**src/rtl/trig_link_pkg.sv**
```systemverilog
// trig_link_pkg: shared framing constants, receiver state encoding and helpers for the trigger-phase link
package trig_link_pkg;
    localparam logic [31:0] IDLE_WORD = 32'h33333335;
    localparam logic [7:0]  IDLE_B0   = IDLE_WORD[7:0];
    localparam logic [7:0]  IDLE_BN   = IDLE_WORD[15:8];
    localparam logic [7:0]  TRIG_PAD  = 8'h00;
    typedef enum logic [1:0] {HUNT, VERIFY, LOCKED} rx_state_t;
    function automatic logic [7:0] bitrev8(input logic [7:0] d);
        logic [7:0] r;
        for (int i = 0; i < 8; i++) r[i] = d[7-i];
        return r;
    endfunction
endpackage

```
**src/rtl/trig_phase_rx.sv**
```systemverilog
// trig_phase_rx: aligns the byte-serial trigger-phase link, classifies frames and reports triggers
module trig_phase_rx
    import trig_link_pkg::*;
#(
    parameter int LOCK_COUNT = 4,
    parameter int ERR_LIMIT  = 3
) (
    input  logic        clk160,
    input  logic        resetn,
    input  logic [7:0]  rx_word,
    input  logic        clear_counters,
    output logic        locked,
    output logic        frame_strobe,
    output logic        trig_valid,
    output logic [7:0]  trig_phase,
    output logic [31:0] trig_count,
    output logic [15:0] err_count
);
    localparam int LW = $clog2(LOCK_COUNT + 1);
    localparam int EW = $clog2(ERR_LIMIT + 1);
    rx_state_t     r_state, w_state_nx;
    logic [1:0]    r_slot;
    logic [2:0]    r_idle_f, r_trig_f;
    logic          r_prev_b0;
    logic [LW-1:0] r_idle_run;
    logic [EW-1:0] r_bad_run;
    logic          w_last, w_idle, w_trig, w_err, w_align, w_acc, w_bad;
    assign w_last  = r_state != HUNT && r_slot == 2'd3;
    assign w_idle  = w_last && &r_idle_f && rx_word == IDLE_BN;
    assign w_trig  = w_last && &r_trig_f;
    assign w_err   = w_last && !w_idle && !w_trig;
    assign w_align = r_state == HUNT && r_prev_b0 && rx_word == IDLE_BN;
    assign w_acc   = r_state == LOCKED && w_trig;
    assign w_bad   = r_state == LOCKED && w_err;
    assign locked  = r_state == LOCKED;
    always_comb begin
        w_state_nx = r_state;
        if (w_align)
            w_state_nx = VERIFY;
        else if (r_state == VERIFY && w_last)
            w_state_nx = !w_idle ? HUNT : r_idle_run == LW'(LOCK_COUNT - 1) ? LOCKED : VERIFY;
        else if (w_bad && r_bad_run == EW'(ERR_LIMIT - 1))
            w_state_nx = HUNT;
    end
    always_ff @(posedge clk160) begin
        if (!resetn) begin
            r_state      <= HUNT;
            r_slot       <= '0;
            r_idle_f     <= '0;
            r_trig_f     <= '0;
            r_prev_b0    <= 1'b0;
            r_idle_run   <= '0;
            r_bad_run    <= '0;
            frame_strobe <= 1'b0;
            trig_valid   <= 1'b0;
            trig_phase   <= '0;
            trig_count   <= '0;
            err_count    <= '0;
        end else begin
            r_state   <= w_state_nx;
            r_prev_b0 <= rx_word == IDLE_B0;
            r_slot    <= w_align ? 2'd2 : r_slot + 2'd1;
            // the aligning pair already supplied slots 0 and 1 of the first frame
            if (w_align) begin
                r_idle_f <= 3'b011;
                r_trig_f <= 3'b000;
            end else if (r_slot != 2'd3) begin
                r_idle_f[r_slot] <= rx_word == (r_slot == 2'd0 ? IDLE_B0 : IDLE_BN);
                r_trig_f[r_slot] <= rx_word == TRIG_PAD;
            end
            r_idle_run   <= w_state_nx != VERIFY ? '0 : w_idle ? r_idle_run + 1'b1 : r_idle_run;
            r_bad_run    <= w_state_nx != LOCKED ? '0 : w_err ? r_bad_run + 1'b1 : w_last ? '0 : r_bad_run;
            frame_strobe <= w_last;
            trig_valid   <= w_acc;
            trig_phase   <= w_acc ? bitrev8(rx_word) : trig_phase;
            trig_count   <= clear_counters ? '0 : w_acc ? trig_count + 32'd1 : trig_count;
            err_count    <= clear_counters ? '0 : (w_bad && err_count != 16'hFFFF) ? err_count + 16'd1 : err_count;
        end
    end
endmodule

```
**config.mk**
```make
export PLATFORM = ihp-sg13g2
export DESIGN_NAME = trig_phase_rx
export DESIGN_NICKNAME = d
export VERILOG_FILES = /design/src/rtl/trig_link_pkg.sv /design/src/rtl/trig_phase_rx.sv
export SDC_FILE = /design/constraint.sdc
export NUM_CORES = 1
export LEC_CHECK = 0
export BUFFER_PORTS_ARGS = -buffer_cell sg13g2_buf_1
export CORE_MARGIN = 24
export CORE_UTILIZATION = 55
export CTS_CLUSTER_DIAMETER = 80
export DETAILED_ROUTE_END_ITERATION = 16
export PLACE_DENSITY = 0.88
export SYNTH_ARGS = -nofsm -noshare
export SYNTH_HDL_FRONTEND = slang
export SYNTH_SLANG_ARGS = --single-unit
```
**constraint.sdc**
```tcl
create_clock -name clk160 -period 1.4 [get_ports clk160]
set_input_delay 0.14 -clock clk160 [delete_from_list [all_inputs] [get_ports clk160]]
set_output_delay 0.14 -clock clk160 [all_outputs]
set_load 0.01 [all_outputs]
```
==> results of run 1 <==
## timing repair
item | in CTS | in global routing
cloned | 0 | 0
hold buffers | 4 | 1
setup buffers | 2 | 5
pin swaps | 2 | 5
endpoints found under the hold margin | 4 | 1
setup endpoints to repair | 13 | 33
resized for setup | 1 | 10
## state kept, by name, indices dropped and copies added (netlist names)
register	cells
err_count	16
frame_strobe	1
r_bad_run	2
r_idle_f	3
r_idle_run	3
r_prev_b0	1
r_slot	2
r_state	2
r_trig_f	3
trig_count	32
trig_phase	8
trig_valid	1
## Yosys cell counts (2+ instances only)
library cell / n / area share (%)
and2_1: 17 / 2.2
xnor2_1: 6 / 1.2
buf_1: 13 / 1.3
or2_1: 3 / 0.39
and4_1: 6 / 1.2
nand3b_1: 4 / 0.72
nor2_1: 43 / 4.4
dfrbpq_1: 74 / 52
inv_1: 15 / 1.2
and3_1: 6 / 1.1
buf_8: 2 / 0.67
nor2b_1: 5 / 0.65
buf_4: 3 / 0.62
nand3_1: 21 / 2.7
or3_1: 16 / 2.9
buf_2: 6 / 0.77
a21oi_1: 38 / 4.9
nand2b_1: 13 / 1.7
o21ai_1: 35 / 4.5
nand4_1: 22 / 3.4
xor2_1: 18 / 3.7
nor4_1: 6 / 0.93
or3_2: 3 / 0.62
a22oi_1: 3 / 0.46
mux2_1: 3 / 0.77
nor3_1: 6 / 0.77
nor3_2: 2 / 0.46
or4_1: 2 / 0.41
nand2_1: 23 / 2.4
## power breakdown
part | total (mW) | switching (mW) | internal [mW]
clock | 1.43 | 0.554 | 0.873
sequential | 2.87 | 0.00262 | 2.86
combinational | 0.0904 | 0.0641 | 0.0262
total | 4.38 | 0.621 | 3.76
## layout make-up
cell class	instances	share of cell area (%)
timing repair buffer	129	11.71
inverter	15	0.9296
clock buffer	17	4.462
tie	74	6.114
multi-input combinational	306	35.12
clock inverter	6	0.3718
sequential	74	41.29
## worst max-delay path, delay by kind of cell
kind | cells | cell delay [ps]
AND/OR/NAND/NOR | 4 | 700
XOR/XNOR | 1 | 130
buffers and inverters | 3 | 600
## per-layer routing
| metal | vias to the layer above | GRT usage, % | routed length (µm) |
|---|---|---|---|
| Metal1 | 1853 | - | - |
| Metal2 | 1546 | 19.23 | 7467 |
| Metal3 | 85 | 10.48 | 5495 |
| Metal4 | 2 | 0.1216 | 402 |
| Metal5 | - | 0 | 14 |
## per-stage QoR
| step | hold slack, ps | power [mW] |
|---|---|---|
| detailed placement | 294.7 | 2.973 |
| CTS | 1.326 | 4.409 |
| global placement | 291.7 | 2.971 |
| global route | 5.561 | 4.519 |
| finish | 24.42 | 4.383 |
| floorplan | 226.5 | 2.946 |
## kinds of logic after synthesis
family	count (synthesis)	share of synthesized area (%)
flip-flops	74	51.60
AO/OA/AOI/OAI	78	10.28
other	1	0.1033
multiplexers	3	0.7748
XOR/XNOR	24	4.959
AND/OR/NAND/NOR	201	27.71
buffers and inverters	39	4.571
## worst paths after layout
check	start	endpoint	cells after the start
setup / recovery	rx_word[6]	r_idle_run[2]	8
hold / removal	rx_word[2]	r_prev_b0	2
setup reg to reg	err_count[3]	err_count[12]	5
hold reg to reg	trig_phase[5]	trig_phase[5]	2
==> flow_metrics.tcl, run 1 <==
set metrics [dict create \
    grt_pass1_wl_mm 21.72 \
    root_buffer "buf_4" \
    cp_max_fo 7 \
    drt_pass1_iterations 4 \
    ant_nets 0 \
    place_area_um2 8176 \
    max_stage_delay_ps 360 \
    cts_tree "built" \
    post_drt_wl_per_cell_um 21.54 \
    vdd_drop_max_v 0.007581 \
    tns_ps 0 \
    fp.dieW_um 161.0 \
    portBuffers 69 \
    final_common_cell "buf_1" \
    slew-limit-headroom_pct 87.97 \
    p_leak_nw 269.2 \
    initial_utilization_pct 56.82 \
    avgSynthCellArea_um2 16.73 \
    path_clk_slew_ps 30 \
    finalInstanceArea_um2 8784 \
    finClkSkew_ps 3.264 \
    n_fill_cell 577 \
    dp_slack_ps -50.79 \
    routabilityCongestion 0.5445 \
    final_cell_count_no_fill 621 \
    critPathSlowestCell "dlygate4sd3_1" \
    dp_cells 586 \
    drc 0 \
    worstSetupPathType "in -> reg" \
    start_kind "primary input" \
    die_area_um2 25930 \
    max_cap_viol_count 0 \
    hold_viol 0 \
    viasPerCell 5.614 \
    clockBufferDepth 2 \
    drive_gt1_share_pct 6.280 \
    drtIter0Drc 297 \
    finalSetupViolCount 0 \
    cts_made_buffers 17 \
    worstMarginPinSlew_ps 301.6 \
    worstHoldPathType "in -> reg" \
    grt_pass1_vias 3464 \
    critPathMostFrequentCell "buf_1" \
    h-tree-depth 4 \
    violations "max-fanout violations" \
    netlist_area_um2 7025 \
    antenna_cells 0 \
    area.growth.synth_to_final_pct 25.03 \
    ys_ff_latch 74 \
    antenna_found_initial 0 \
    seq_area_um2 3627 \
    grt_use_total_pct 7.201 \
    num_vias 3486 \
    r2r_setup_slack_ps 60 \
    cts.sinks 74 \
    status "finished, violations left" \
    std_cell_rows 29 \
    fp.coreArea_um2 12370 \
    slew_violations 0 \
    multi_input_area_um2 3084 \
    syn_inst 420 \
    finish.utilization_pct 71.03 \
    path_cells "dlygate4sd3_1 -> buf_1 -> nor3_1 -> and4_2 -> buf_1 -> nand4_1 -> xor2_1 -> nor2_1" \
    clock_latency_ps 330 \
    cp.arrival_ps 1580 \
    fin_crit_sh_pct 97.91 \
    final_cell_mix "buf_1 (113), tiehi (74), dfrbpq_1 (73), nor2_1 (43), a21oi_1 (38)" \
    fmax_ghz 0.7295 \
    cp.required_ps 1610 \
    synth_warnings 1 \
    taps 0 \
    grt-ovfl-total 0 \
    final_nets 628 \
    ys_types 35 \
    crit_path_end_kind "flip-flop" \
    drt-total-wl_mm 13.38 \
    fp.dieH_um 161.0 \
    synthFlopType "dfrbpq_1" \
    hpwl_mm 10.27 \
    ys_seq_area_share_pct 51.60 \
    grt_max_degree 17 \
    setup_ws_ps 29.24 \
    fin_crit_ps 1371 \
    top_level_ports 70 \
    power_density_nw_per_um2 499.0 \
    drv_fanout 1 \
]
Note: power is estimated with default switching activity, not from simulation.
==> run 2: changes to the inputs <==
==> constraint.sdc (replaced) <==
create_clock -name clk160 -period 1.4 [get_ports clk160]
set_input_delay 0.07 -clock clk160 [delete_from_list [all_inputs] [get_ports clk160]]
set_output_delay 0.07 -clock clk160 [all_outputs]
set_load 0.01 [all_outputs]
==> run 2 against run 1 <==
  * The flow still finishes with violations (max-fanout violations)
  * Final cell count grew 1.1%
  * Routed wire length grew 9.1%
  * Via count increased by 4.3%
  * Critical path depth stayed put
  * First-iteration DRC count down 5.7%
  * Sequential power about the same
  * Setup slack better by 55 ps
  * Non-clock buffer count up 7
  * Sequential share of layout area is 0.48 points lower
  * Critical path type unchanged
  * Critical endpoint is now err_count[9]
  * Largest cell class unchanged
==> flow_metrics.tcl, run 2 (synthesis gave the netlist of run 1 again) <==
set metrics [dict create \
    fmax_ghz 0.7603 \
    slew-limit-headroom_pct 87.22 \
    taps 0 \
    final_cell_mix "buf_1 (113), dfrbpq_1 (74), tiehi (74), nor2_1 (43), a21oi_1 (38)" \
    std_cell_rows 29 \
    antenna_cells 0 \
    drive_gt1_share_pct 6.529 \
    worstHoldStart "clear_counters" \
    crit_path_end_kind "flip-flop" \
    r2r-start "err_count[2]" \
    final_cell_count_no_fill 628 \
    drv_fanout 1 \
    largest_reg_flops 32 \
    finClkSkew_ps 5.959 \
    reg_top3 "trig_count (32), err_count (16), trig_phase (8)" \
    vdd_drop_max_v 0.004672 \
    grt_pass1_wl_mm 22.81 \
    antenna_found_initial 0 \
    hold_depth 3 \
    status "finished, violations left" \
    worst-r2r-cell-count 6 \
    drc 0 \
    fin_crit_sh_pct 93.95 \
    ant_nets 0 \
    dp_cells 586 \
    fin_crit_ps 1315 \
    top_level_ports 70 \
    fp.dieH_um 161.0 \
    grt_pass1_vias 3424 \
    worstSetupPathType "in -> reg" \
    post_drt_wl_per_cell_um 23.24 \
    routabilityCongestion 0.5460 \
    fp.dieW_um 161.0 \
    drtIter0Drc 280 \
    power_density_nw_per_um2 496.0 \
    root_buffer "buf_4" \
    initial_utilization_pct 56.82 \
    hpwl_mm 11.19 \
    num_vias 3635 \
    final_common_cell "buf_1" \
    p_total_mw 4.406 \
    cp.required_ps 1590 \
    p_leak_nw 260.1 \
    r2r_setup_slack_ps 100 \
    setup_ws_ps 84.70 \
    area.growth.synth_to_final_pct 26.45 \
    finalSetupViolCount 0 \
    viasPerCell 5.788 \
    worstHoldPathType "in -> reg" \
    cts.sinks 74 \
    hold_path_end "err_count[11]" \
    drt-total-wl_mm 14.59 \
    violations "max-fanout violations" \
    dp_slack_ps -40.62 \
    grt_max_degree 17 \
    clock_latency_ps 340 \
    die_area_um2 25930 \
    h-tree-depth 4 \
    hold_viol 0 \
    cp.arrival_ps 1510 \
    worstMarginPinSlew_ps 320.5 \
    regToRegEndpoint "err_count[13]" \
    start_kind "primary input" \
    portBuffers 69 \
    largest-register "trig_count" \
    path_clk_slew_ps 30 \
    slew_violations 0 \
    clockBufferDepth 2 \
    grt-ovfl-total 0 \
    cts_made_buffers 17 \
    max_cap_viol_count 0 \
    final_nets 635 \
    cp_max_fo 7 \
    grt_use_total_pct 7.718 \
    drt_pass1_iterations 4 \
    fp.coreArea_um2 12370 \
    cts_tree "built" \
]
## run 2: changes by cell type in the layout (fill, tap and decap cells not counted)
cell           delta
buf_2             +3
buf_4             -1
dfrbpq_2          -1
dlygate4sd3_1     +4
buf_8             +1
dfrbpq_1          +1
## run 2: worst max-delay path by stage
stage | startpoint | end | slack [ps] | cells after the start
finish | rx_word[7] | err_count[9] | 80 | 8
floorplan | err_count[2] | err_count[12] | 100 | 7
CTS | trig_count[2] | trig_count[13] | 8 | 8
global placement | trig_count[17] | trig_count[30] | 90 | 7
global route | err_count[2] | err_count[13] | -9 | 6
detailed placement | trig_count[11] | trig_count[23] | -40 | 6
## run 2: repair_timing
action | CTS | global route
resized for setup | 1 | 9
pin swaps | 2 | 5
hold endpoints to repair | 11 | 0
hold buffers | 9 | 0
setup endpoints to repair | 4 | 24
setup buffers | 3 | 7
## run 2: final cells by class
class	instances	area, µm²
fillers	580	3482
flip-flops and latches	74	3625
inverters	15	81.65
repair buffers	136	1130
multi-input cells	306	3084
clock inverters	6	32.66
tie cells	74	537.1
clock buffers	17	391.9
## run 2: power breakdown
part	internal (mW)	switching [mW]
Combinational	0.0319	0.0691
Sequential	2.86	0.00214
Clock	0.873	0.567
## run 2: metrics by stage
step	hold WS (ps)	util (%)	area [µm²]	setup TNS (ps)
6_report	34.32	71.84	8883	0
2_1_floorplan	156.5	-	7555	0
5_1_grt	43.23	71.84	8883	-13.66
3_3_place_gp	264.1	66.25	8192	0
3_5_place_dp	275.8	66.25	8192	-52.18
4_1_cts	20.71	71.17	8800	0
## run 2: per-layer routing
layer | track usage (%) | wire, µm | part of all wire, % | vias up
Metal5 | 0 | 0 | 0 | -
Metal4 | 0.1737 | 546 | 3.7 | 0
Metal3 | 10.14 | 5590 | 38 | 117
Metal2 | 21.97 | 8458 | 58 | 1654
Metal1 | - | - | - | 1864
## run 2: worst max-delay path: stages
cell and delay, ps:
dlygate4sd3_1 370, buf_1 100, nor3_1 190, and4_2 240
buf_1 140, or4_1 210, o21ai_1 100, a21oi_1 90
==> run 3: changes to the inputs <==
--- a/config.mk
+++ b/config.mk
@@ -10,7 +10,7 @@
 export CORE_UTILIZATION = 55
 export CTS_CLUSTER_DIAMETER = 80
 export DETAILED_ROUTE_END_ITERATION = 16
-export PLACE_DENSITY = 0.88
+export PLACE_DENSITY = 0.76
 export SYNTH_ARGS = -nofsm -noshare
 export SYNTH_HDL_FRONTEND = slang
 export SYNTH_SLANG_ARGS = --single-unit
==> run 3 against run 2 <==
  * The flow still finishes with violations (max-fanout violations)
  * Clock-buffer cell count did not move
  * Register-to-register slack worse by 40 ps
  * Non-clock buffer count fell by 9
  * Largest power group unchanged
==> flow_metrics.tcl, run 3 (synthesis gave the netlist of run 1 again) <==
set metrics [dict create \
    status "finished, violations left" \
    violations "max-fanout violations" \
    worstMarginPinSlew_ps 352.3 \
    vdd_drop_max_v 0.01219 \
    die_area_um2 25930 \
    fp.dieW_um 161.0 \
    drc 0 \
    start_kind "flip-flop" \
    h-tree-depth 4 \
    critPathBufInv 1 \
    grt_max_degree 17 \
    worstHoldPathType "in -> reg" \
    antenna_found_initial 0 \
    critPathSlowestCell "or4_1" \
    max_stage_delay_ps 260 \
    cp.required_ps 1610 \
    crit_path_end_kind "flip-flop" \
    dp_slack_ps -5.123 \
    clock_latency_ps 330 \
    fin_crit_sh_pct 95.72 \
    final_nets 626 \
    top_level_ports 70 \
    grt-ovfl-total 0 \
    grt_use_total_pct 7.349 \
    r2r-start "err_count[1]" \
    max_cap_viol_count 0 \
    post_drt_wl_per_cell_um 21.84 \
    grt_pass1_vias 3618 \
    n_fill_cell 576 \
    power_density_nw_per_um2 500.8 \
    rsz0062_at_grt "yes" \
    drtIter0Drc 157 \
    final_cell_count_no_fill 619 \
    cts_made_buffers 17 \
    slew-limit-headroom_pct 85.95 \
    wl_metal4_um 139 \
    reg_top3 "trig_count (32), err_count (16), trig_phase (8)" \
    path_clk_slew_ps 30 \
    path_cells "and4_2 -> nand4_1 -> buf_2 -> or4_1 -> nor3_2 -> mux2_1" \
    routabilityCongestion 0.5354 \
    root_buffer "buf_4" \
    portBuffers 69 \
    finalSetupViolCount 0 \
    taps 0 \
    std_cell_rows 29 \
    cp_max_fo 7 \
    dp_cells 580 \
    worstSetupPathType "reg -> reg" \
    largest_reg_flops 32 \
    cp.arrival_ps 1550 \
    drive_gt1_share_pct 6.624 \
    routed-wl-metal3_mm 5.835 \
    final_cell_mix "buf_1 (112), tiehi (74), dfrbpq_1 (70), nor2_1 (43), a21oi_1 (38)" \
    cts.sinks 74 \
    worst_hold_slack_ps 43.53 \
    hold_viol 0 \
    slew_violations 0 \
    area.growth.synth_to_final_pct 25.15 \
    worstHoldStart "resetn" \
    p_leak_nw 267.0 \
    wl_metal2_mm 7.545 \
    fin_crit_ps 1340 \
    drt_pass1_iterations 4 \
    fmax_ghz 0.7462 \
    ant_nets 0 \
    grt_pass1_wl_mm 22.37 \
    crit_family "simple AND/OR/NAND/NOR gates" \
    largest-register "trig_count" \
    clockBufferDepth 2 \
    worstSetupStartpoint "err_count[1]" \
    drv_fanout 1 \
    viasPerCell 5.533 \
    cts_tree "built" \
    num_vias 3425 \
    finish.utilization_pct 71.11 \
    fp.dieH_um 161.0 \
    p_total_mw 4.404 \
    setup_ws_ps 59.88 \
    antenna_cells 0 \
    final_common_cell "buf_1" \
    fp.coreArea_um2 12370 \
    drt-total-wl_mm 13.52 \
    hpwl_mm 10.43 \
    finClkSkew_ps 4.730 \
    initial_utilization_pct 56.82 \
]
## run 3: changes by cell type in the layout (fill, tap and decap cells not counted)
cell,previous run,this run
and3_2,0,1
buf_2,9,3
and4_1,5,3
dfrbpq_2,0,4
buf_8,17,16
dlygate4sd3_1,9,8
dfrbpq_1,74,70
and3_1,6,5
and4_2,1,3
buf_1,113,112
## run 3: cell type report
| cell class | instances | area (µm²) | area share [%] |
|---|---|---|---|
| multi-input cells | 306 | 3088 | 35.12 |
| tie cells | 74 | 537.1 | 6.108 |
| repair buffers | 127 | 1029 | 11.70 |
| flip-flops and latches | 74 | 3632 | 41.31 |
| clock buffers | 17 | 391.9 | 4.457 |
| clock inverters | 6 | 32.66 | 0.3714 |
| inverters | 15 | 81.65 | 0.9286 |
## run 3: power breakdown
part	switching [mW]	total (mW)	internal [mW]
Combinational	0.0653	0.0945	0.0292
Sequential	0.00265	2.87	2.86
Clock	0.570	1.44	0.872
## run 3: worst reg2reg max path: cells and delay by family, from the launching register on
kind | cells | stage delay (ps)
flip-flops | 1 | 210
AND/OR/NAND/NOR | 4 | 710
buffers and inverters | 1 | 120
multiplexers | 1 | 180
## run 3: repair_timing
item | CTS | global route
setup buffers | 1 | 7
setup endpoints to repair | 4 | 30
pin swaps | 1 | 8
hold endpoints to repair | 9 | 0
hold buffers | 8 | 0
resized for setup | 1 | 12
## run 3: metrics by stage
stage / TNS, ps / cell area (µm²)
final: 0 / 8793
after global routing: -70.34 / 8793
after CTS: 0 / 8696
after detailed placement: -8.830 / 8125
after global placement: 0 / 8125
after floorplan: 0 / 7555
## run 3: final timing paths
check                                      to  slack [ps]  cells past startpoint
worst max-delay path            err_count[12]          60                      6
worst min-delay path             frame_strobe          40                      3
worst max register to register  err_count[12]          60                      6
worst min register to register   err_count[7]         310                      2
## run 3: layer usage
metal	vias to the layer above	track usage, %	share of wire [%]
Metal5	-	0	0
Metal4	0	0	1.0
Metal1	1849	-	-
Metal3	52	11.36	43
Metal2	1524	18.88	56
